Note: the PDK is modified. The flow below ran on ASAP7 with modified .lib files, in which the cells' delays, pin capacitances and power were randomly rescaled. The results are therefore not those of the original ASAP7. The other PDK files (.lef, .gds, wire RC) are unchanged.

<file path="config.mk">
export PLATFORM = asap7
export DESIGN_NAME = riscv_v_csr_wr_pipe
export DESIGN_NICKNAME = d
export VERILOG_FILES = /design/src/rtl/riscv_v_csr_wr_pipe.sv
export SDC_FILE = /design/constraint.sdc
export NUM_CORES = 1
export LEC_CHECK = 0
export BUFFER_PORTS_ARGS = -buffer_cell BUFx2_ASAP7_75t_R
export CELL_PAD_IN_SITES_DETAIL_PLACEMENT = 1
export CELL_PAD_IN_SITES_GLOBAL_PLACEMENT = 1
export CORE_MARGIN = 1.5
export CORE_UTILIZATION = 30
export CORNER = TC
export DETAILED_ROUTE_END_ITERATION = 7
export HOLD_SLACK_MARGIN = 15.0
export PLACE_DENSITY = 0.61
export SLEW_MARGIN = 5
export SYNTH_ARGS = -nofsm -noshare
export SYNTH_HDL_FRONTEND = slang
export SYNTH_SLANG_ARGS = --single-unit
export TC_NLDM_LIB_FILES = /design/modified/asap7sc7p5t_AO_RVT_TT_nldm_211120.lib /design/modified/asap7sc7p5t_INVBUF_RVT_TT_nldm_220122.lib /design/modified/asap7sc7p5t_OA_RVT_TT_nldm_211120.lib /design/modified/asap7sc7p5t_SIMPLE_RVT_TT_nldm_211120.lib /design/modified/asap7sc7p5t_SEQ_RVT_TT_nldm_220123.lib
</file>
<file path="constraint.sdc">
# times in ps, capacitances in fF
create_clock -name clk -period 2000 [get_ports clk]
set_input_delay 200 -clock clk [delete_from_list [all_inputs] [get_ports clk]]
set_output_delay 200 -clock clk [all_outputs]
set_load 0.5 [all_outputs]
</file>
<file path="src/rtl/riscv_v_csr_wr_pipe.sv">
// Vector CSR write pipeline: fixed-priority arbitration in ID, winner-data select in EXE,
// per-CSR write enables/data at WB after ID2EXE_LAT+EXE2WB_LAT cycles; stall holds, flush kills.
module riscv_v_csr_wr_pipe #(
  parameter int NUM_SRC    = 2,
  parameter int NUM_CSR    = 6,
  parameter int DATA_W     = 32,
  parameter int ID2EXE_LAT = 1,
  parameter int EXE2WB_LAT = 1
) (
  input  logic                        clk,
  input  logic                        rst,
  input  logic                        stall,
  input  logic                        flush,
  input  logic [NUM_SRC*NUM_CSR-1:0]  src_wr_id,
  input  logic [NUM_SRC*DATA_W-1:0]   src_data_exe,
  output logic [NUM_CSR-1:0]          csr_wr_en_wb,
  output logic [NUM_CSR*DATA_W-1:0]   csr_wr_data_wb,
  output logic [NUM_CSR-1:0]          csr_pending,
  output logic                        conflict_id,
  output logic                        conflict_sticky
);

  localparam int IDX_W = (NUM_SRC > 1) ? $clog2(NUM_SRC) : 1;

  logic [NUM_CSR-1:0]                        vld_id;
  logic [NUM_CSR-1:0][IDX_W-1:0]             win_id;
  logic [NUM_CSR-1:0]                        multi_id;

  logic [ID2EXE_LAT-1:0][NUM_CSR-1:0]             ie_vld;
  logic [ID2EXE_LAT-1:0][NUM_CSR-1:0][IDX_W-1:0]  ie_idx;
  logic [EXE2WB_LAT-1:0][NUM_CSR-1:0]             wb_vld;
  logic [EXE2WB_LAT-1:0][NUM_CSR-1:0][DATA_W-1:0] wb_dat;

  logic [NUM_CSR-1:0]                        exe_vld;
  logic [NUM_CSR-1:0][DATA_W-1:0]            exe_data;
  logic [NUM_CSR-1:0]                        pend;

  // Scan from the lowest-priority source down so source 0 is written last and wins.
  always_comb begin
    vld_id   = '0;
    win_id   = '0;
    multi_id = '0;
    for (int c = 0; c < NUM_CSR; c++) begin
      for (int s = NUM_SRC - 1; s >= 0; s--) begin
        if (src_wr_id[s*NUM_CSR + c]) begin
          if (vld_id[c]) multi_id[c] = 1'b1;
          vld_id[c] = 1'b1;
          win_id[c] = IDX_W'(s);
        end
      end
    end
  end

  assign conflict_id = |multi_id;

  assign exe_vld = ie_vld[ID2EXE_LAT-1];

  always_comb begin
    exe_data = '0;
    for (int c = 0; c < NUM_CSR; c++) begin
      if (exe_vld[c]) begin
        for (int s = 0; s < NUM_SRC; s++) begin
          if (ie_idx[ID2EXE_LAT-1][c] == IDX_W'(s)) exe_data[c] = src_data_exe[s*DATA_W +: DATA_W];
        end
      end
    end
  end

  always_ff @(posedge clk or posedge rst) begin
    if (rst) begin
      ie_vld <= '0;
      ie_idx <= '0;
    end else if (flush || !stall) begin
      ie_vld[0] <= flush ? '0 : vld_id;
      ie_idx[0] <= win_id;
      for (int k = 1; k < ID2EXE_LAT; k++) begin
        ie_vld[k] <= flush ? '0 : ie_vld[k-1];
        ie_idx[k] <= ie_idx[k-1];
      end
    end
  end

  always_ff @(posedge clk or posedge rst) begin
    if (rst) begin
      wb_vld <= '0;
      wb_dat <= '0;
    end else if (flush || !stall) begin
      wb_vld[0] <= flush ? '0 : exe_vld;
      wb_dat[0] <= exe_data;
      for (int k = 1; k < EXE2WB_LAT; k++) begin
        wb_vld[k] <= flush ? '0 : wb_vld[k-1];
        wb_dat[k] <= wb_dat[k-1];
      end
    end
  end

  always_ff @(posedge clk or posedge rst) begin
    if (rst) conflict_sticky <= 1'b0;
    else if (conflict_id && !stall) conflict_sticky <= 1'b1;
  end

  always_comb begin
    pend = '0;
    for (int k = 0; k < ID2EXE_LAT; k++) pend = pend | ie_vld[k];
    for (int k = 0; k < EXE2WB_LAT; k++) pend = pend | wb_vld[k];
  end

  assign csr_pending    = pend;
  assign csr_wr_en_wb   = wb_vld[EXE2WB_LAT-1];
  assign csr_wr_data_wb = wb_dat[EXE2WB_LAT-1];

endmodule

</file>
<file path="asap7_excerpts/config.mk">
# Excerpt of asap7/config.mk
# The design's config.mk overrides what is set with ?=.
export DONT_USE_CELLS          = *x1p*_ASAP7* *xp*_ASAP7*
export DONT_USE_CELLS          += SDF* ICG*
export MIN_ROUTING_LAYER       ?= M2
export MIN_CLK_ROUTING_LAYER   ?= M4
export MAX_ROUTING_LAYER       ?= M7
</file>
<file path="asap7_excerpts/tech.lef">
# Excerpt of asap7/lef/asap7_tech_1x_201209.lef
LAYER M2
  TYPE ROUTING ;
  DIRECTION HORIZONTAL ;
  WIDTH 0.018 ;
  PITCH 0.045 0.036 ;
END M2
LAYER M3
  TYPE ROUTING ;
  DIRECTION VERTICAL ;
  PITCH 0.036 ;
  WIDTH 0.018 ;
END M3
LAYER M4
  TYPE ROUTING ;
  DIRECTION HORIZONTAL ;
  PITCH 0.048 ;
  WIDTH 0.024 ;
END M4
LAYER M5
  TYPE ROUTING ;
  DIRECTION VERTICAL ;
  PITCH 0.048 ;
  WIDTH 0.024 ;
END M5
LAYER M6
  TYPE ROUTING ;
  DIRECTION HORIZONTAL ;
  PITCH 0.064 ;
  WIDTH 0.032 ;
END M6
LAYER M7
  TYPE ROUTING ;
  DIRECTION VERTICAL ;
  PITCH 0.064 ;
  WIDTH 0.032 ;
  TYPE ROUTING ;
  DIRECTION VERTICAL ;
END M7
# Excerpt of asap7/lef/asap7sc7p5t_28_R_1x_220121a.lef
SITE asap7sc7p5t
  CLASS CORE ;
  SIZE 0.054 BY 0.270 ;
END asap7sc7p5t
</file>
<file path="asap7_excerpts/setRC.tcl">
# Excerpt of asap7/setRC.tcl
# kohm/um and fF/um, for estimates until the routed wires are extracted.
set_layer_rc -layer M2 -resistance 4.62311E-02 -capacitance 1.84542E-01
set_layer_rc -layer M3 -resistance 3.63251E-02 -capacitance 1.53955E-01
set_layer_rc -layer M4 -resistance 2.03083E-02 -capacitance 1.89434E-01
set_layer_rc -layer M5 -resistance 1.93005E-02 -capacitance 1.71593E-01
set_layer_rc -layer M6 -resistance 1.18619E-02 -capacitance 1.76146E-01
set_layer_rc -layer M7 -resistance 1.25311E-02 -capacitance 1.47030E-01
set_wire_rc -signal -resistance 3.23151E-02 -capacitance 1.73323E-01
set_wire_rc -clock -resistance 5.13971E-02 -capacitance 1.44549E-01
</file>
<file path="asap7_excerpts/modified/cells.lib">
/* Modified .lib (not the original ASAP7 values) */
/* An excerpt, not the whole library; the values are the modified ones that the flow read. Cells:
   for some kinds of gate, the type with the most total area after synthesis of run 1. Some cells of
   the worst setup path after layout of run 1 are included. Some of that path's arcs have their
   delay table, with only the index points near the path's slews and loads. Where several tables fit
   an arc's edges, the slowest sets its delay; tables that set no delay on this path are left out.
   Further tables are examples, with their first few index points only. Units and nominal
   conditions, the same in each file, are given once. Everything else is left out. */
/* /design/modified/asap7sc7p5t_AO_RVT_TT_nldm_211120.lib (modified) */
library (asap7sc7p5t_AO_RVT_TT_nldm_211120) {
  delay_model : table_lookup;
  capacitive_load_unit (1,ff);
  leakage_power_unit : "1pW";
  time_unit : "1ps";
  voltage_unit : "1V";
  input_threshold_pct_fall : 50;
  input_threshold_pct_rise : 50;
  nom_voltage : 0.7;
  output_threshold_pct_fall : 50;
  output_threshold_pct_rise : 50;
  slew_lower_threshold_pct_fall : 10;
  slew_lower_threshold_pct_rise : 10;
  slew_upper_threshold_pct_fall : 90;
  slew_upper_threshold_pct_rise : 90;
  lu_table_template (delay_template_7x7_x1) {
    variable_1 : input_net_transition;
    variable_2 : total_output_net_capacitance;
  }
  cell (AO21x1_ASAP7_75t_R) {
    area : 0.08748;
    leakage_power () {
      value : 106.773;
    }
    pin (Y) {
      direction : output;
      function : "(A1 * A2) + (B)";
      timing () {
        related_pin : "A1";
        timing_sense : positive_unate;
        timing_type : combinational;
        cell_rise (delay_template_7x7_x1) {
          index_1 ("5, 10, 20");
          index_2 ("0.72, 1.44, 2.88");
          values ( \
            "18.6796, 22.346, 29.0081", \
            "19.9208, 23.5854, 30.2414", \
            "22.2008, 25.8692, 32.5388" \
          );
        }
      }
    }
    pin (A1) {
      direction : input;
      capacitance : 0.67279;
    }
    pin (A2) {
      direction : input;
      capacitance : 0.689724;
    }
    pin (B) {
      direction : input;
      capacitance : 0.690592;
    }
  }
}
/* /design/modified/asap7sc7p5t_INVBUF_RVT_TT_nldm_220122.lib (modified) */
library (asap7sc7p5t_INVBUF_RVT_TT_nldm_211120) {
  lu_table_template (delay_template_7x7_x1) {
    variable_1 : input_net_transition;
    variable_2 : total_output_net_capacitance;
  }
  cell (BUFx12f_ASAP7_75t_R) {
    area : 0.26244;
    leakage_power () {
      value : 703.949;
    }
    pin (Y) {
      direction : output;
      function : "A";
    }
    pin (A) {
      direction : input;
      capacitance : 2.90517;
    }
  }
  cell (BUFx3_ASAP7_75t_R) {
    area : 0.08748;
    pin (Y) {
      direction : output;
      function : "A";
      timing () {
        related_pin : "A";
        timing_sense : positive_unate;
        timing_type : combinational;
        cell_rise (delay_template_7x7_x1) {
          index_1 ("80, 160, 320");
          index_2 ("23.04, 46.08, 92.16");
          values ( \
            "89.8641, 133.431, 220.7", \
            "103.837, 147.557, 235.191", \
            "122.216, 165.68, 252.947" \
          );
        }
      }
    }
    pin (A) {
      direction : input;
      capacitance : 0.780692;
    }
  }
  cell (BUFx6f_ASAP7_75t_R) {
    area : 0.1458;
    pin (Y) {
      direction : output;
      function : "A";
      timing () {
        related_pin : "A";
        timing_sense : positive_unate;
        timing_type : combinational;
        cell_rise (delay_template_7x7_x1) {
          index_1 ("160, 320");
          index_2 ("46.08, 92.16, 184.32");
          values ( \
            "102.019, 146.16, 234.827", \
            "119.778, 163.731, 251.802" \
          );
        }
      }
    }
    pin (A) {
      direction : input;
      capacitance : 1.49156;
    }
  }
  cell (INVx1_ASAP7_75t_R) {
    area : 0.04374;
    leakage_power () {
      value : 56.7863;
    }
    pin (Y) {
      direction : output;
      function : "!A";
      timing () {
        related_pin : "A";
        timing_sense : negative_unate;
        timing_type : combinational;
        cell_rise (delay_template_7x7_x1) {
          index_1 ("5, 10");
          index_2 ("0.72, 1.44, 2.88");
          values ( \
            "10.2917, 14.6635, 23.2075", \
            "12.962, 17.3077, 25.7962" \
          );
        }
      }
    }
    pin (A) {
      direction : input;
      capacitance : 0.576533;
    }
  }
}
/* /design/modified/asap7sc7p5t_OA_RVT_TT_nldm_211120.lib (modified) */
library (asap7sc7p5t_OA_RVT_TT_nldm_211120) {
  lu_table_template (delay_template_7x7_x1) {
    variable_1 : input_net_transition;
    variable_2 : total_output_net_capacitance;
  }
  power_lut_template (power_template_7x7_x1) {
    variable_1 : input_transition_time;
    variable_2 : total_output_net_capacitance;
  }
  cell (OAI22x1_ASAP7_75t_R) {
    area : 0.1458;
    leakage_power () {
      value : 154.831;
    }
    pin (Y) {
      direction : output;
      function : "(!A1 * !A2) + (!B1 * !B2)";
      timing () {
        related_pin : "A2";
        timing_sense : negative_unate;
        timing_type : combinational;
        when : "(!A1 * B1 * !B2)";
        cell_fall (delay_template_7x7_x1) {
          index_1 ("160, 320");
          index_2 ("0.72, 1.44, 2.88");
          values ( \
            "49.7382, 60.5421, 78.1851", \
            "63.0148, 77.349, 101.515" \
          );
        }
      }
      internal_power () {
        related_pin : "B2";
        when : "(!A1 * A2 * !B1)";
        rise_power (power_template_7x7_x1) {
          index_1 ("5, 10");
          index_2 ("0.72, 1.44");
          values ( \
            "0.394366, 0.395227", \
            "0.388124, 0.388274" \
          );
        }
      }
    }
    pin (A1) {
      direction : input;
      capacitance : 1.07027;
    }
    pin (A2) {
      direction : input;
      capacitance : 1.2082;
    }
    pin (B1) {
      direction : input;
      capacitance : 0.978748;
    }
    pin (B2) {
      direction : input;
      capacitance : 1.12179;
    }
  }
}
/* /design/modified/asap7sc7p5t_SIMPLE_RVT_TT_nldm_211120.lib (modified) */
library (asap7sc7p5t_SIMPLE_RVT_TT_nldm_211120) {
  lu_table_template (delay_template_7x7_x1) {
    variable_1 : input_net_transition;
    variable_2 : total_output_net_capacitance;
  }
  power_lut_template (power_template_7x7_x1) {
    variable_1 : input_transition_time;
    variable_2 : total_output_net_capacitance;
  }
  cell (AND2x2_ASAP7_75t_R) {
    area : 0.08748;
    leakage_power () {
      value : 122.825;
    }
    pin (Y) {
      direction : output;
      function : "(A * B)";
      timing () {
        related_pin : "A";
        timing_sense : positive_unate;
        timing_type : combinational;
        cell_rise (delay_template_7x7_x1) {
          index_1 ("5, 10, 20");
          index_2 ("1.44, 2.88");
          values ( \
            "20.7989, 24.6342", \
            "22.0954, 25.9191", \
            "24.5663, 28.3835" \
          );
        }
      }
    }
    pin (A) {
      direction : input;
      capacitance : 0.425327;
    }
    pin (B) {
      direction : input;
      capacitance : 0.463163;
    }
  }
  cell (NAND2x1_ASAP7_75t_R) {
    area : 0.08748;
    leakage_power () {
      value : 72.9884;
    }
    pin (Y) {
      direction : output;
      function : "(!A) + (!B)";
      internal_power () {
        related_pin : "B";
        rise_power (power_template_7x7_x1) {
          index_1 ("5, 10, 20");
          index_2 ("0.72, 1.44, 2.88");
          values ( \
            "0.197773, 0.20564, 0.212012", \
            "0.189992, 0.196156, 0.203286", \
            "0.182295, 0.186985, 0.19409" \
          );
        }
      }
    }
    pin (A) {
      direction : input;
      capacitance : 0.851557;
    }
    pin (B) {
      direction : input;
      capacitance : 0.851685;
    }
  }
  cell (NAND2x2_ASAP7_75t_R) {
    area : 0.1458;
    pin (Y) {
      direction : output;
      function : "(!A) + (!B)";
      timing () {
        related_pin : "A";
        timing_sense : negative_unate;
        timing_type : combinational;
        cell_rise (delay_template_7x7_x1) {
          index_1 ("40, 80, 160, 320");
          index_2 ("23.04, 46.08");
          values ( \
            "118.126, 199.725", \
            "145.474, 226.046", \
            "197.393, 280.594", \
            "272.947, 382.506" \
          );
        }
      }
    }
    pin (A) {
      direction : input;
      capacitance : 1.65296;
    }
    pin (B) {
      direction : input;
      capacitance : 1.75399;
    }
  }
  cell (OR3x1_ASAP7_75t_R) {
    area : 0.08748;
    leakage_power () {
      value : 80.0171;
    }
    pin (Y) {
      direction : output;
      function : "(A) + (B) + (C)";
      timing () {
        related_pin : "A";
        timing_sense : positive_unate;
        timing_type : combinational;
        cell_rise (delay_template_7x7_x1) {
          index_1 ("5, 10");
          index_2 ("0.72, 1.44, 2.88");
          values ( \
            "15.4335, 18.9834, 25.7296", \
            "17.3773, 20.9205, 27.6774" \
          );
        }
      }
    }
    pin (A) {
      direction : input;
      capacitance : 0.520528;
    }
    pin (B) {
      direction : input;
      capacitance : 0.486695;
    }
    pin (C) {
      direction : input;
      capacitance : 0.486946;
    }
  }
  cell (TIEHIx1_ASAP7_75t_R) {
    area : 0.04374;
    leakage_power () {
      value : 0.771613;
    }
    pin (H) {
      direction : output;
      function : "1";
    }
  }
}
/* /design/modified/asap7sc7p5t_SEQ_RVT_TT_nldm_220123.lib (modified) */
library (asap7sc7p5t_SEQ_RVT_TT_nldm_220123) {
  lu_table_template (delay_template_7x7) {
    variable_1 : input_net_transition;
    variable_2 : total_output_net_capacitance;
  }
  power_lut_template (passive_power_template_7x1) {
    variable_1 : input_transition_time;
  }
  cell (DFFASRHQNx1_ASAP7_75t_R) {
    area : 0.37908;
    leakage_power () {
      value : 398.206;
    }
    pin (QN) {
      direction : output;
      function : "IQN";
      timing () {
        related_pin : "CLK";
        timing_sense : non_unate;
        timing_type : rising_edge;
        cell_rise (delay_template_7x7) {
          index_1 ("5, 10");
          index_2 ("0.72, 1.44, 2.88");
          values ( \
            "64.1075, 70.5907, 81.252", \
            "66.2634, 72.7445, 83.413" \
          );
        }
      }
    }
    pin (CLK) {
      direction : input;
      capacitance : 0.513818;
      internal_power () {
        when : "(!D * !RESETN * !SETN * !QN)";
        rise_power (passive_power_template_7x1) {
          index_1 ("5, 10, 20");
          values ( \
            "0.261674, 0.258826, 0.254043" \
          );
        }
      }
    }
    pin (D) {
      direction : input;
      capacitance : 0.623464;
    }
    pin (RESETN) {
      direction : input;
      capacitance : 0.821167;
    }
    pin (SETN) {
      direction : input;
      capacitance : 1.19819;
    }
    ff (IQN,IQNN) {
      clear : "!SETN";
      clocked_on : "CLK";
      next_state : "!D";
      preset : "!RESETN";
    }
  }
}
</file>
# results with the modified .lib
-- Use of the excerpt's cells after synthesis of run 1
- cells by type (library cell ; count ; area (µm²)):
    DFFASRHQNx1 ; 211 ; 79.986
    OAI22x1 ; 192 ; 27.994
    NAND2x1 ; 204 ; 17.846
    INVx1 ; 251 ; 10.979
    BUFx12f ; 20 ; 5.249
    BUFx3 ; 21 ; 1.837
    AO21x1 ; 7 ; 0.612
    OR3x1 ; 7 ; 0.612
    BUFx6f ; 4 ; 0.583
    NAND2x2 ; 1 ; 0.146
    AND2x2 ; 1 ; 0.087
    TIEHIx1 ; 1 ; 0.044
    types not in the excerpt (7) ; 263 ; 26.565
    total ; 1183 ; 172.540

-- Worst setup path after layout of run 1, arc by arc
With extracted wires. A load is pins plus wire; the timer also models wire resistance, so a delay can differ from the table's value at that load.
- path type: input to register
- arrival at the input port: 200.0 ps
- arcs (library cell ; timing arc ; edge in and out ; wire delay to the input (ps) ; slew at the input (ps) ; load capacitance (fF) ; arc delay (ps)):
    BUFx2 ; A -> Y ; fall -> fall ; 0.1 ; 0.2 ; 20.66 ; 67.3
    NAND2x2 ; A -> Y ; fall -> rise ; 6.3 ; 116.7 ; 26.63 ; 178.9
    BUFx3 ; A -> Y ; rise -> rise ; 2.2 ; 256.3 ; 44.09 ; 149.3
    BUFx6f ; A -> Y ; rise -> rise ; 6.5 ; 207.9 ; 92.39 ; 109.6
    OAI22x1 ; A2 -> Y ; rise -> fall ; 79.6 ; 326.0 ; 0.75 ; 64.2
- arrival: 864.0 ps
- data required time: 2097.2 ps
- slack: 1233.2 ps

# results with the modified .lib
==> results.md, run 1 <==
- finished, violations left — outcome
- slew limit — violations in the final reports
- register — type of element capturing the critical path
- 27.0 um — chip width
- buffers and inverters — cell class contributing the biggest share of worst-path delay
- 30.4% — starting density of the core
- done — CTS tree
- 3 — worst path bufs/invs
- 0 — grt ovf
- NAND2x2_ASAP7_75t_R — highest-delay cell along the critical path
- 4800 um — Routed WL
- no — setup repair after global routing missed its margin
- 127 ps — clock latency reported for the late side of the worst-skew pair
- 26 ps — clock slew at the register clock pins of the worst setup and hold paths
- 2.65 um — final routed wire length divided by cell count
- 0 — post-cts repair resize count
- 0 — number of design rule violations left after detail routing
- 17.8% — layout overhead on the synthesized area
- 1625 ps — Register-to-Register Setup Slack
- 0 — final setup violation count
- in -> reg — WS Path Type
- 1 — number of H-tree levels
- 3 — Reg2Reg Depth
- 130 nW — leakage
- 1 — Worst Hold Depth
- 1707 — net count of the finished layout
- 286 — Boundary Pins
- 0.591 mV — worst vdd rail ir drop
- 173 sq um — Post-Syn Area
- BUFx2 > NAND2x2 > BUFx3 > BUFx6f > OAI22x1 — worst-path cell chain
- 1 — Warnings, synthesis
- 4 — number of detailed-route iterations in the first pass
- input port — launching element type of the critical path
- 0 — diode insertion count for antenna repair
- csr_wr_data_wb[135] — Worst Hold End
- 11800 — via count of the first global-routing pass
- 0 — count of antenna-violating nets left after detailed routing
- 6.97 — DR vias/cell
- 243 — initial DRC count
- 13 — total CTS buffers
- 203 sq um — post-route design area
- 0 ps — final setup TNS
- 0 — number of endpoints with negative hold slack in the final report
- 3385 — Fillers
- 864 ps — worst endpoint data arrival time
- csr_wr_data_wb[135] — critical hold path startpoint
- 19 — Yosys cell types
- 18 — max-slew violations
- 7.69% — Total Routing Usage GR
- 0.545 — global placer's final weighted congestion
- 211 — clock net sink count
- 3 — maximum number of buffers from clock root to sink
- 1300 mW/mm^2 — power density over the cells
- 285 — Port-buffer cells
- 9.37 ps — final setup skew
- 211 — number of storage elements in the synthesis netlist
- csr_wr_data_wb[163] — Reg-to-Reg End
- 0 — CTS hold repair buffers
- reg -> reg — kind of path behind the tightest hold check
- BUFx8_ASAP7_75t_R — cell at the root of the clock tree
- 1183 — cells after synthesis
- 80.0 sq um — Sequential cell area
- 728 sq um — die footprint
- 70.0 sq um — total area of multi-input combinational cells
- 179 ps — largest stage delay on the critical path
- 568 sq um — total core area
- 46.4% — Seq/Total Area, Yosys
- 80 — maximum number of pins on one net before global-route repair
- 66 — maximum fanout along the worst path
- 767 ps — shortest clock period the worst path allows after layout
- 33.4% — fraction of final layout cells sized beyond drive strength 1
- 3370 um — DPL Wire Length
- 198 sq um — area of placed instances
- 2097 ps — data required time of the worst path
- 88 — number of rows created at floorplan
- 0 — Post CTS Setup Buffer Count
- 0 — # Max-Cap Violations
- 12600 — DR vias
- 38.3% — share of the clock period used by the worst path
- 7150 um — wire length of the first global-routing pass
- 1300 MHz — maximum clock rate
- 0.146 sq um — mean post-synth cell area
- 327 ps — slew of the pin with the lowest slew margin
- 27.0 um — Die Y-Extent
- -2.19% — Relative slew margins
- exe_vld[5] — startpoint of the worst-slack reg-to-reg timing path
## synthesized netlist by cell type (all sizes together)
cell type | instances | area, sq um
OA21 | 192 | 19.6
OA211 | 18 | 2.10
DFFASRHQN | 211 | 80.0
TIEHI | 1 | 0.0437
NAND2 | 205 | 18.0
AND2 | 1 | 0.0875
AO21 | 13 | 1.22
INV | 252 | 11.1
OR3 | 7 | 0.612
BUF | 88 | 11.5
OAI22 | 192 | 28.0
AO22 | 3 | 0.394
## sequential cells by signal, summed over array words and instances, names as in the netlist
name / flops
ie_idx: 6
csr_wr_en_wb: 6
exe_vld: 6
csr_wr_data_wb: 192
conflict_sticky: 1
## worst reg2reg max path: stages (launching register included)
cell                     delay [ps]
DFFASRHQNx1_ASAP7_75t_R          91
AO21x2_ASAP7_75t_R               73
BUFx3_ASAP7_75t_R               105
OAI22x1_ASAP7_75t_R              70
## metal layers
layer | GRT usage (%) | wire (um)
M2 | 17.9 | 1950
M7 | 0 | 0
M5 | 1.83 | 200
M6 | 0 | 0
M3 | 15.4 | 2290
M4 | 2.34 | 359
## how the worst max path moves through the flow
stage	start	endpoint	slack, ps	cells after the start
global route	stall	csr_wr_data_wb[144]	1239	5
floorplan	rst	conflict_sticky	842	1
global placement	stall	csr_wr_data_wb[79]	1148	5
finish	stall	csr_wr_data_wb[50]	1233	5
CTS	stall	csr_wr_data_wb[111]	1279	5
detailed placement	stall	csr_wr_data_wb[111]	1149	5
## stage by stage
stage	total power, mW	setup slack (ps)	hold WS (ps)	util [%]	cells
after detailed placement	0.177	1149	80.6	34.9	1788
after global placement	0.176	1148	80.4	34.9	1788
after global routing	0.274	1239	81.1	35.8	1809
after floorplan	0.158	842	77.7	-	1393
final	0.264	1233	78.9	35.8	1809
after CTS	0.266	1279	79.8	35.8	1809
## cells in the final DEF (no fill, tap or decap), drive strengths merged
| cell type | n |
|---|---|
| AND2 | 1 |
| AO21 | 13 |
| AO22 | 3 |
| BUF | 323 |
| CKINVDC | 1 |
| DFFASRHQN | 211 |
| INV | 256 |
| NAND2 | 205 |
| OA21 | 192 |
| OA211 | 18 |
| OAI22 | 192 |
| OR3 | 7 |
| TIEHI | 211 |
## cell type report
cell class              instances  share of cell area (%)
clock buffers                  16                    2.14
clock inverters                 5                   0.280
inverters                     252                    5.46
multi-input cells             631                    34.4
flip-flops and latches        211                    39.3
well taps                     176                    2.52
tie cells                     211                    4.54
repair buffers                307                    11.3
## power breakdown
group          switching (mW)  internal [mW]  total, mW
combinational          0.0428         0.0326     0.0755
clock                  0.0494         0.0407     0.0901
sequential            0.00760         0.0904     0.0980
## cell families (layout without fill, tap and decap cells)
logic type,Yosys count,in the layout,synth area share (%)
flops,211,211,46.4
other cells,1,211,0.0254
buf+inv,340,580,13.0
simple gates,213,213,10.8
compound gates,418,418,29.7
(Power assumes the default switching activity.)
==> run 2: changes to the inputs <==
Settings changed: ABC_AREA set to 1.
Clock period 2000 ps to 738 ps, I/O delays scaled along.
# results with the modified .lib
==> run 2 against run 1 <==
  * Via count grew 6.6%
  * The run now ends clean
  * First-iteration DRC count down 1.2%
  * Combinational power increased to 3.0 times the previous value
  * Routed wire length rose by 11%
  * Synthesized area down 2.5%
  * Hold slack got worse by 57 ps
  * Non-clock buffer count grew 113
  * Sequential power rose to 2.5 times the previous value
  * Global-route usage grew 1.1 points
==> results.md, run 2 <==
- 192 — flip-flop count of the largest register after layout
- 47.6% — Seq/Total Area, Yosys
- 3 — worst path bufs/invs
- 249 x INVx1_ASAP7_75t_R, 211 x DFFASRHQNx1_ASAP7_75t_R, 168 x AO22x1_ASAP7_75t_R — top cell types by occurrence after synthesis
- 1910 — fin cells
- 850 ps — data required time of the worst path
- 1813 — net count of the finished layout
- 23.3% — Relative slew margins
- 3 — maximum number of buffers from clock root to sink
- 22.0 ps — worst hold slack after final layout
- 0 — post-cts repair resize count
- 5320 um — Routed WL
- 240 — initial DRC count
- 24.5% — layout overhead on the synthesized area
- 524 ps — worst endpoint data arrival time
- 168 sq um — Post-Syn Area
- 210 sq um — post-route design area
- 249 ps — pre-CTS setup slack
- 55.8% — share of the clock period used by the worst path
- 7.04 — DR vias/cell
- 12300 — via count of the first global-routing pass
- finished clean — outcome
- 4 — Worst Hold Depth
- 3560 um — DPL Wire Length
- 47.6% — share of the synthesized area in the top cell type
- 246 ps — slew of the pin with the lowest slew margin
- 67.8 sq um — total area of multi-input combinational cells
- csr_wr_data_wb[184] — Worst Hold End
- 10.4 ps — final setup skew
- 404 x BUFx2_ASAP7_75t_R, 247 x INVx1_ASAP7_75t_R, 211 x DFFASRHQNx1_ASAP7_75t_R, 211 x TIEHIx1_ASAP7_75t_R, 168 x AO22x1_ASAP7_75t_R — highest-count cells in the layout ignoring fill and taps
- 0 — max-slew violations
- 0 — diode insertion count for antenna repair
- 100% — proportion of register bits with asynchronous set or reset after synthesis
- in -> reg — kind of path behind the tightest hold check
- 13 — total CTS buffers
- 285 — Port-buffer cells
- 0.144 sq um — mean post-synth cell area
- 36.9% — Switching Share
- 13400 — DR vias
- csr_wr_data_wb[140] — Reg-to-Reg End
- 31.8% — proportion of power drawn by combinational gates
- 1.38 mV — worst vdd rail ir drop
- done — CTS tree
- 80.0 sq um — Sequential cell area
- 2.79 um — final routed wire length divided by cell count
- 33.8% — fraction of final layout cells sized beyond drive strength 1
- 37.7% — Layout Utilization
- src_data_exe[24] — critical hold path startpoint
- DFFASRHQNx1_ASAP7_75t_R — Most used DFF post-synth
- 412 ps — shortest clock period the worst path allows after layout
- 26.7 um — chip width
- 3 — number of detailed-route iterations in the first pass
- 33 — maximum fanout along the worst path
- INVx3_ASAP7_75t_R — highest-delay cell along the critical path
- 286 — Boundary Pins
- 0 — number of endpoints with negative hold slack in the final report
- 104 — maximum number of pins on one net before global-route repair
- 7630 um — wire length of the first global-routing pass
- 326 ps — setup slack after layout
- register — type of element capturing the critical path
- 1170 — cells after synthesis
- register — launching element type of the critical path
- 126 ps — clock latency reported for the late side of the worst-skew pair
- 0.263 mW — net switching power figure
- 326 ps — Register-to-Register Setup Slack
- 211 — clock net sink count
- 1 — number of H-tree levels
- DFFASRHQNx1_ASAP7_75t_R — largest area contributor in the netlist
- 0 — count of antenna-violating nets left after detailed routing
- 0 — number of design rule violations left after detail routing
- 2430 MHz — maximum clock rate
- 0 — # Max-Cap Violations
- 3400 mW/mm^2 — power density over the cells
- DFFASRHQNx1_ASAP7_75t_R 48%, AO22x1_ASAP7_75t_R 13%, AOI21x1_ASAP7_75t_R 6.7%, INVx1_ASAP7_75t_R 6.5%, AO21x1_ASAP7_75t_R 5.1% — Synth area leaders
- 119 ps — largest stage delay on the critical path
- 0.449 mW — internal portion of total power
- 0 ps — final setup TNS
- 0.544 — global placer's final weighted congestion
- 33.2% — Clk network pwr share
- BUFx3 > INVx3 > AO21x1 > BUFx2 > AO22x1 — worst-path cell chain
- 211 — number of storage elements in the synthesis netlist
- 26 ps — clock slew at the register clock pins of the worst setup and hold paths
- buffers and inverters — cell class contributing the biggest share of worst-path delay
- 8.76% — Total Routing Usage GR
- 0.712 mW — power consumption
- 1 — Warnings, synthesis
- no — setup repair after global routing missed its margin
- ie_idx[4] — startpoint of the worst-slack reg-to-reg timing path
- BUFx8_ASAP7_75t_R — cell at the root of the clock tree
- 0 — final setup violation count
- 712 sq um — die footprint
- 24 — Yosys cell types
- 5 — instance count on the critical path
- 3405 — Fillers
- 0 — Post CTS Setup Buffer Count
- 35.0% — sequential group share of total power
- INVx1_ASAP7_75t_R — most common cell in the synthesized netlist
- 196 sq um — area of placed instances
- 30.3% — starting density of the core
- 1771 — placed instance count
- 5 — Reg2Reg Depth
- 140 nW — leakage
- BUFx2_ASAP7_75t_R — most common cell after layout, fill and taps aside
- 0 — grt ovf
- reg -> reg — WS Path Type
- 87 — number of rows created at floorplan
- 556 sq um — total core area
- 26.7 um — Die Y-Extent
[run 2: changes by cell type after synthesis, moves of 95 or more]
cell	change
AO22x1_ASAP7_75t_R	+165
NAND2x1_ASAP7_75t_R	-197
OAI22x1_ASAP7_75t_R	-192
AND2x2_ASAP7_75t_R	+95
AOI21x1_ASAP7_75t_R	+96
NOR2x1_ASAP7_75t_R	+97
OA21x2_ASAP7_75t_R	-192
[run 2: worst reg2reg max path, stage by stage, from the launching register on]
cell                     delay (ps)
DFFASRHQNx1_ASAP7_75t_R          74
BUFx3_ASAP7_75t_R                77
INVx3_ASAP7_75t_R               121
AO21x1_ASAP7_75t_R               69
BUFx2_ASAP7_75t_R                30
AO22x1_ASAP7_75t_R               29
[run 2: metal layers]
metal	vias up	GRT usage (%)	wire length (um)
M1	4714	-	-
M2	7797	20.4	2180
M3	745	18.1	2550
M4	188	2.34	399
M5	0	1.89	185
M6	0	0	0
M7	-	0	0
[run 2: repair_timing]
action / in CTS / in global routing
hold buffers: 118 / 1
setup endpoints to repair: 0 / 0
endpoints found under the hold margin: 275 / 4
[run 2: worst max-delay path by stage]
| stage | from | end |
|---|---|---|
| finish | ie_idx[4] | csr_wr_data_wb[140] |
| global route | ie_idx[4] | csr_wr_data_wb[140] |
| CTS | ie_idx[4] | csr_wr_data_wb[139] |
| detailed placement | flush | csr_wr_data_wb[186] |
| global placement | flush | csr_wr_data_wb[186] |
| floorplan | rst | conflict_sticky |
[run 2: logic make-up after synthesis]
kind of cell    synth area share, %
compound gates                 28.6
buf+inv                        12.1
flops                          47.6
other cells                  0.0260
simple gates                   11.7
[run 2: power by group through the flow]
stage | combinational (mW) | sequential, mW | clock, mW
2_1_floorplan | 0.157 | 0.256 | 0
3_3_place_gp | 0.213 | 0.256 | 0
3_5_place_dp | 0.214 | 0.256 | 0
4_1_cts | 0.227 | 0.249 | 0.239
5_1_grt | 0.239 | 0.250 | 0.250
6_report | 0.226 | 0.249 | 0.236
[run 2: area by class of cell]
cell class | count | share of cell area [%]
well taps | 174 | 2.42
clock inverters | 3 | 0.0974
repair buffers | 420 | 15.2
tie cells | 211 | 4.41
inverters | 250 | 5.32
flip-flops and latches | 211 | 38.2
clock buffers | 15 | 1.98
multi-input cells | 626 | 32.4
==> run 3: changes to the inputs <==
Settings changed: PLACE_DENSITY 0.61 to 0.63.
Clock period 738 ps to 356 ps, I/O delays scaled along.
# results with the modified .lib
==> run 3 against run 2 <==
  * Die area unchanged
  * Critical path depth up 1
  * Setup slack worse by 320 ps
  * Clock-buffer cell count unchanged
  * Sequential power up 110%
  * Sequential share of layout area down 2.3 points
  * Combinational power up 120%
  * Final area up 6.4%
  * Non-clock buffer count up 155
  * Core utilization up 2.4 points
==> results.md, run 3 (same netlist as run 2, synthesis figures left out) <==
- 464 ps — worst endpoint data arrival time
- 6.83 — DR vias/cell
- 3 — worst path bufs/invs
- 347 ps — shortest clock period the worst path allows after layout
- 0 — grt ovf
- 37.6 ps — pre-CTS setup slack
- 103 — maximum number of pins on one net before global-route repair
- 9.23% — Total Routing Usage GR
- 10.0 ps — final setup skew
- 0 — count of antenna-violating nets left after detailed routing
- 52.1% — Relative slew margins
- register — launching element type of the critical path
- in -> reg — kind of path behind the tightest hold check
- 8110 um — wire length of the first global-routing pass
- 32.5% — layout overhead on the synthesized area
- finished clean — outcome
- 9.22 ps — setup slack after layout
- 2.70 um — final routed wire length divided by cell count
- 153 ps — slew of the pin with the lowest slew margin
- 4 — number of detailed-route iterations in the first pass
- 126 ps — clock latency reported for the late side of the worst-skew pair
- 1 — number of H-tree levels
- 26.7 um — Die Y-Extent
- 2880 MHz — maximum clock rate
- 0.958 mW — internal portion of total power
- 285 — Port-buffer cells
- 3539 — Fillers
- 33.1% — proportion of power drawn by combinational gates
- 97 ps — largest stage delay on the critical path
- 32 — maximum fanout along the worst path
- reg -> reg — WS Path Type
- BUFx2_ASAP7_75t_R — most common cell after layout, fill and taps aside
- 27 ps — clock slew at the register clock pins of the worst setup and hold paths
- 14100 — DR vias
- 33.9% — sequential group share of total power
- 0.568 mW — net switching power figure
- 712 sq um — die footprint
- 9 ps — Register-to-Register Setup Slack
- 0 — final setup violation count
- 154 nW — leakage
- 0 — max-slew violations
- 2.91 mV — worst vdd rail ir drop
- 0 — number of endpoints with negative hold slack in the final report
- BUFx2_ASAP7_75t_R — Crit path top cell by count
- 192 — flip-flop count of the largest register after layout
- 556 sq um — total core area
- 217 — initial DRC count
- 0 — number of design rule violations left after detail routing
- 13200 — via count of the first global-routing pass
- 3 — maximum number of buffers from clock root to sink
- 286 — Boundary Pins
- 473 ps — data required time of the worst path
- 37.2% — Switching Share
- 97.4% — share of the clock period used by the worst path
- 211 — clock net sink count
- buffers and inverters — cell class contributing the biggest share of worst-path delay
- 40.1% — Layout Utilization
- DFFASRHQNx1_ASAP7_75t_R — highest-delay cell along the critical path
- 39.3% — fraction of final layout cells sized beyond drive strength 1
- 1968 — net count of the finished layout
- 13 — total CTS buffers
- 1789 — placed instance count
- register — type of element capturing the critical path
- 26.7 um — chip width
- BUFx8_ASAP7_75t_R — cell at the root of the clock tree
- 0 — # Max-Cap Violations
- 538 x BUFx2_ASAP7_75t_R, 247 x INVx1_ASAP7_75t_R, 211 x DFFASRHQNx1_ASAP7_75t_R, 211 x TIEHIx1_ASAP7_75t_R, 168 x AO22x1_ASAP7_75t_R — highest-count cells in the layout ignoring fill and taps
- 0 — diode insertion count for antenna repair
- 30.3% — starting density of the core
- 5580 um — Routed WL
- 2068 — fin cells
- 6850 mW/mm^2 — power density over the cells
- 33.0% — Clk network pwr share
- 0.553 — global placer's final weighted congestion
- done — CTS tree
- 87 — number of rows created at floorplan
- BUFx4f > AND2x2 > AO21x1 > BUFx2 > AO22x1 > BUFx2 — worst-path cell chain
- 3780 um — DPL Wire Length
[run 3: routing by layer]
layer  wire length [um]  global-route usage (%)
M3                 2720                    19.2
M4                  490                    2.44
M5                  181                    1.81
M2                 2190                    21.5
M7                    0                       0
M6                    4                       0
[run 3: path summary, 6_finish.rpt]
| path | from | endpoint | depth (start not counted) |
|---|---|---|---|
| worst max-delay path | ie_idx[4] | csr_wr_data_wb[137] | 6 |
| worst min-delay path | src_data_exe[48] | csr_wr_data_wb[16] | 5 |
| worst max register to register | ie_idx[4] | csr_wr_data_wb[137] | 6 |
| worst min register to register | csr_wr_data_wb[167] | csr_wr_data_wb[167] | 2 |
| max in group asynchronous | rst | csr_wr_data_wb[127] | 6 |
| min in group asynchronous | rst | csr_wr_data_wb[115] | 5 |
[run 3: stage by stage]
stage	area [sq um]	power, mW	setup TNS (ps)	hold slack, ps
final	223	1.53	0	21.2
after global routing	223	1.58	-0.0926	15.6
after CTS	222	1.53	0	15.1
after detailed placement	199	0.983	0	77.4
after global placement	199	0.979	0	76.0
after floorplan	177	0.856	0	52.6
[run 3: repair_timing]
action,in CTS,in global routing
setup endpoints to repair,1,13
setup buffers,1,2
hold buffers,254,0
gates cloned,0,0
hold endpoints to repair,284,0
[run 3: worst register-to-register path, stage by stage (launching register included)]
cell,delay [ps]
DFFASRHQNx1_ASAP7_75t_R,97
BUFx4f_ASAP7_75t_R,73
AND2x2_ASAP7_75t_R,55
AO21x1_ASAP7_75t_R,25
BUFx2_ASAP7_75t_R,29
AO22x1_ASAP7_75t_R,29
BUFx2_ASAP7_75t_R,30
[run 3: final cells by class]
cell class	count	area [sq um]	share of cell area, %
clock inverters	6	0.714	0.321
well taps	174	5.07	2.28
multi-input cells	626	67.8	30.4
tie cells	211	9.23	4.14
inverters	250	11.2	5.04
repair buffers	575	44.7	20.0
flip-flops and latches	211	80.0	35.9
clock buffers	15	4.08	1.83
[run 3: power by group through the flow]
stage	logic, mW	registers [mW]	clock network [mW]
after detailed placement	0.451	0.532	0
after global placement	0.448	0.531	0
final	0.505	0.517	0.504
after CTS	0.505	0.517	0.513
after global routing	0.532	0.519	0.530
after floorplan	0.325	0.530	0
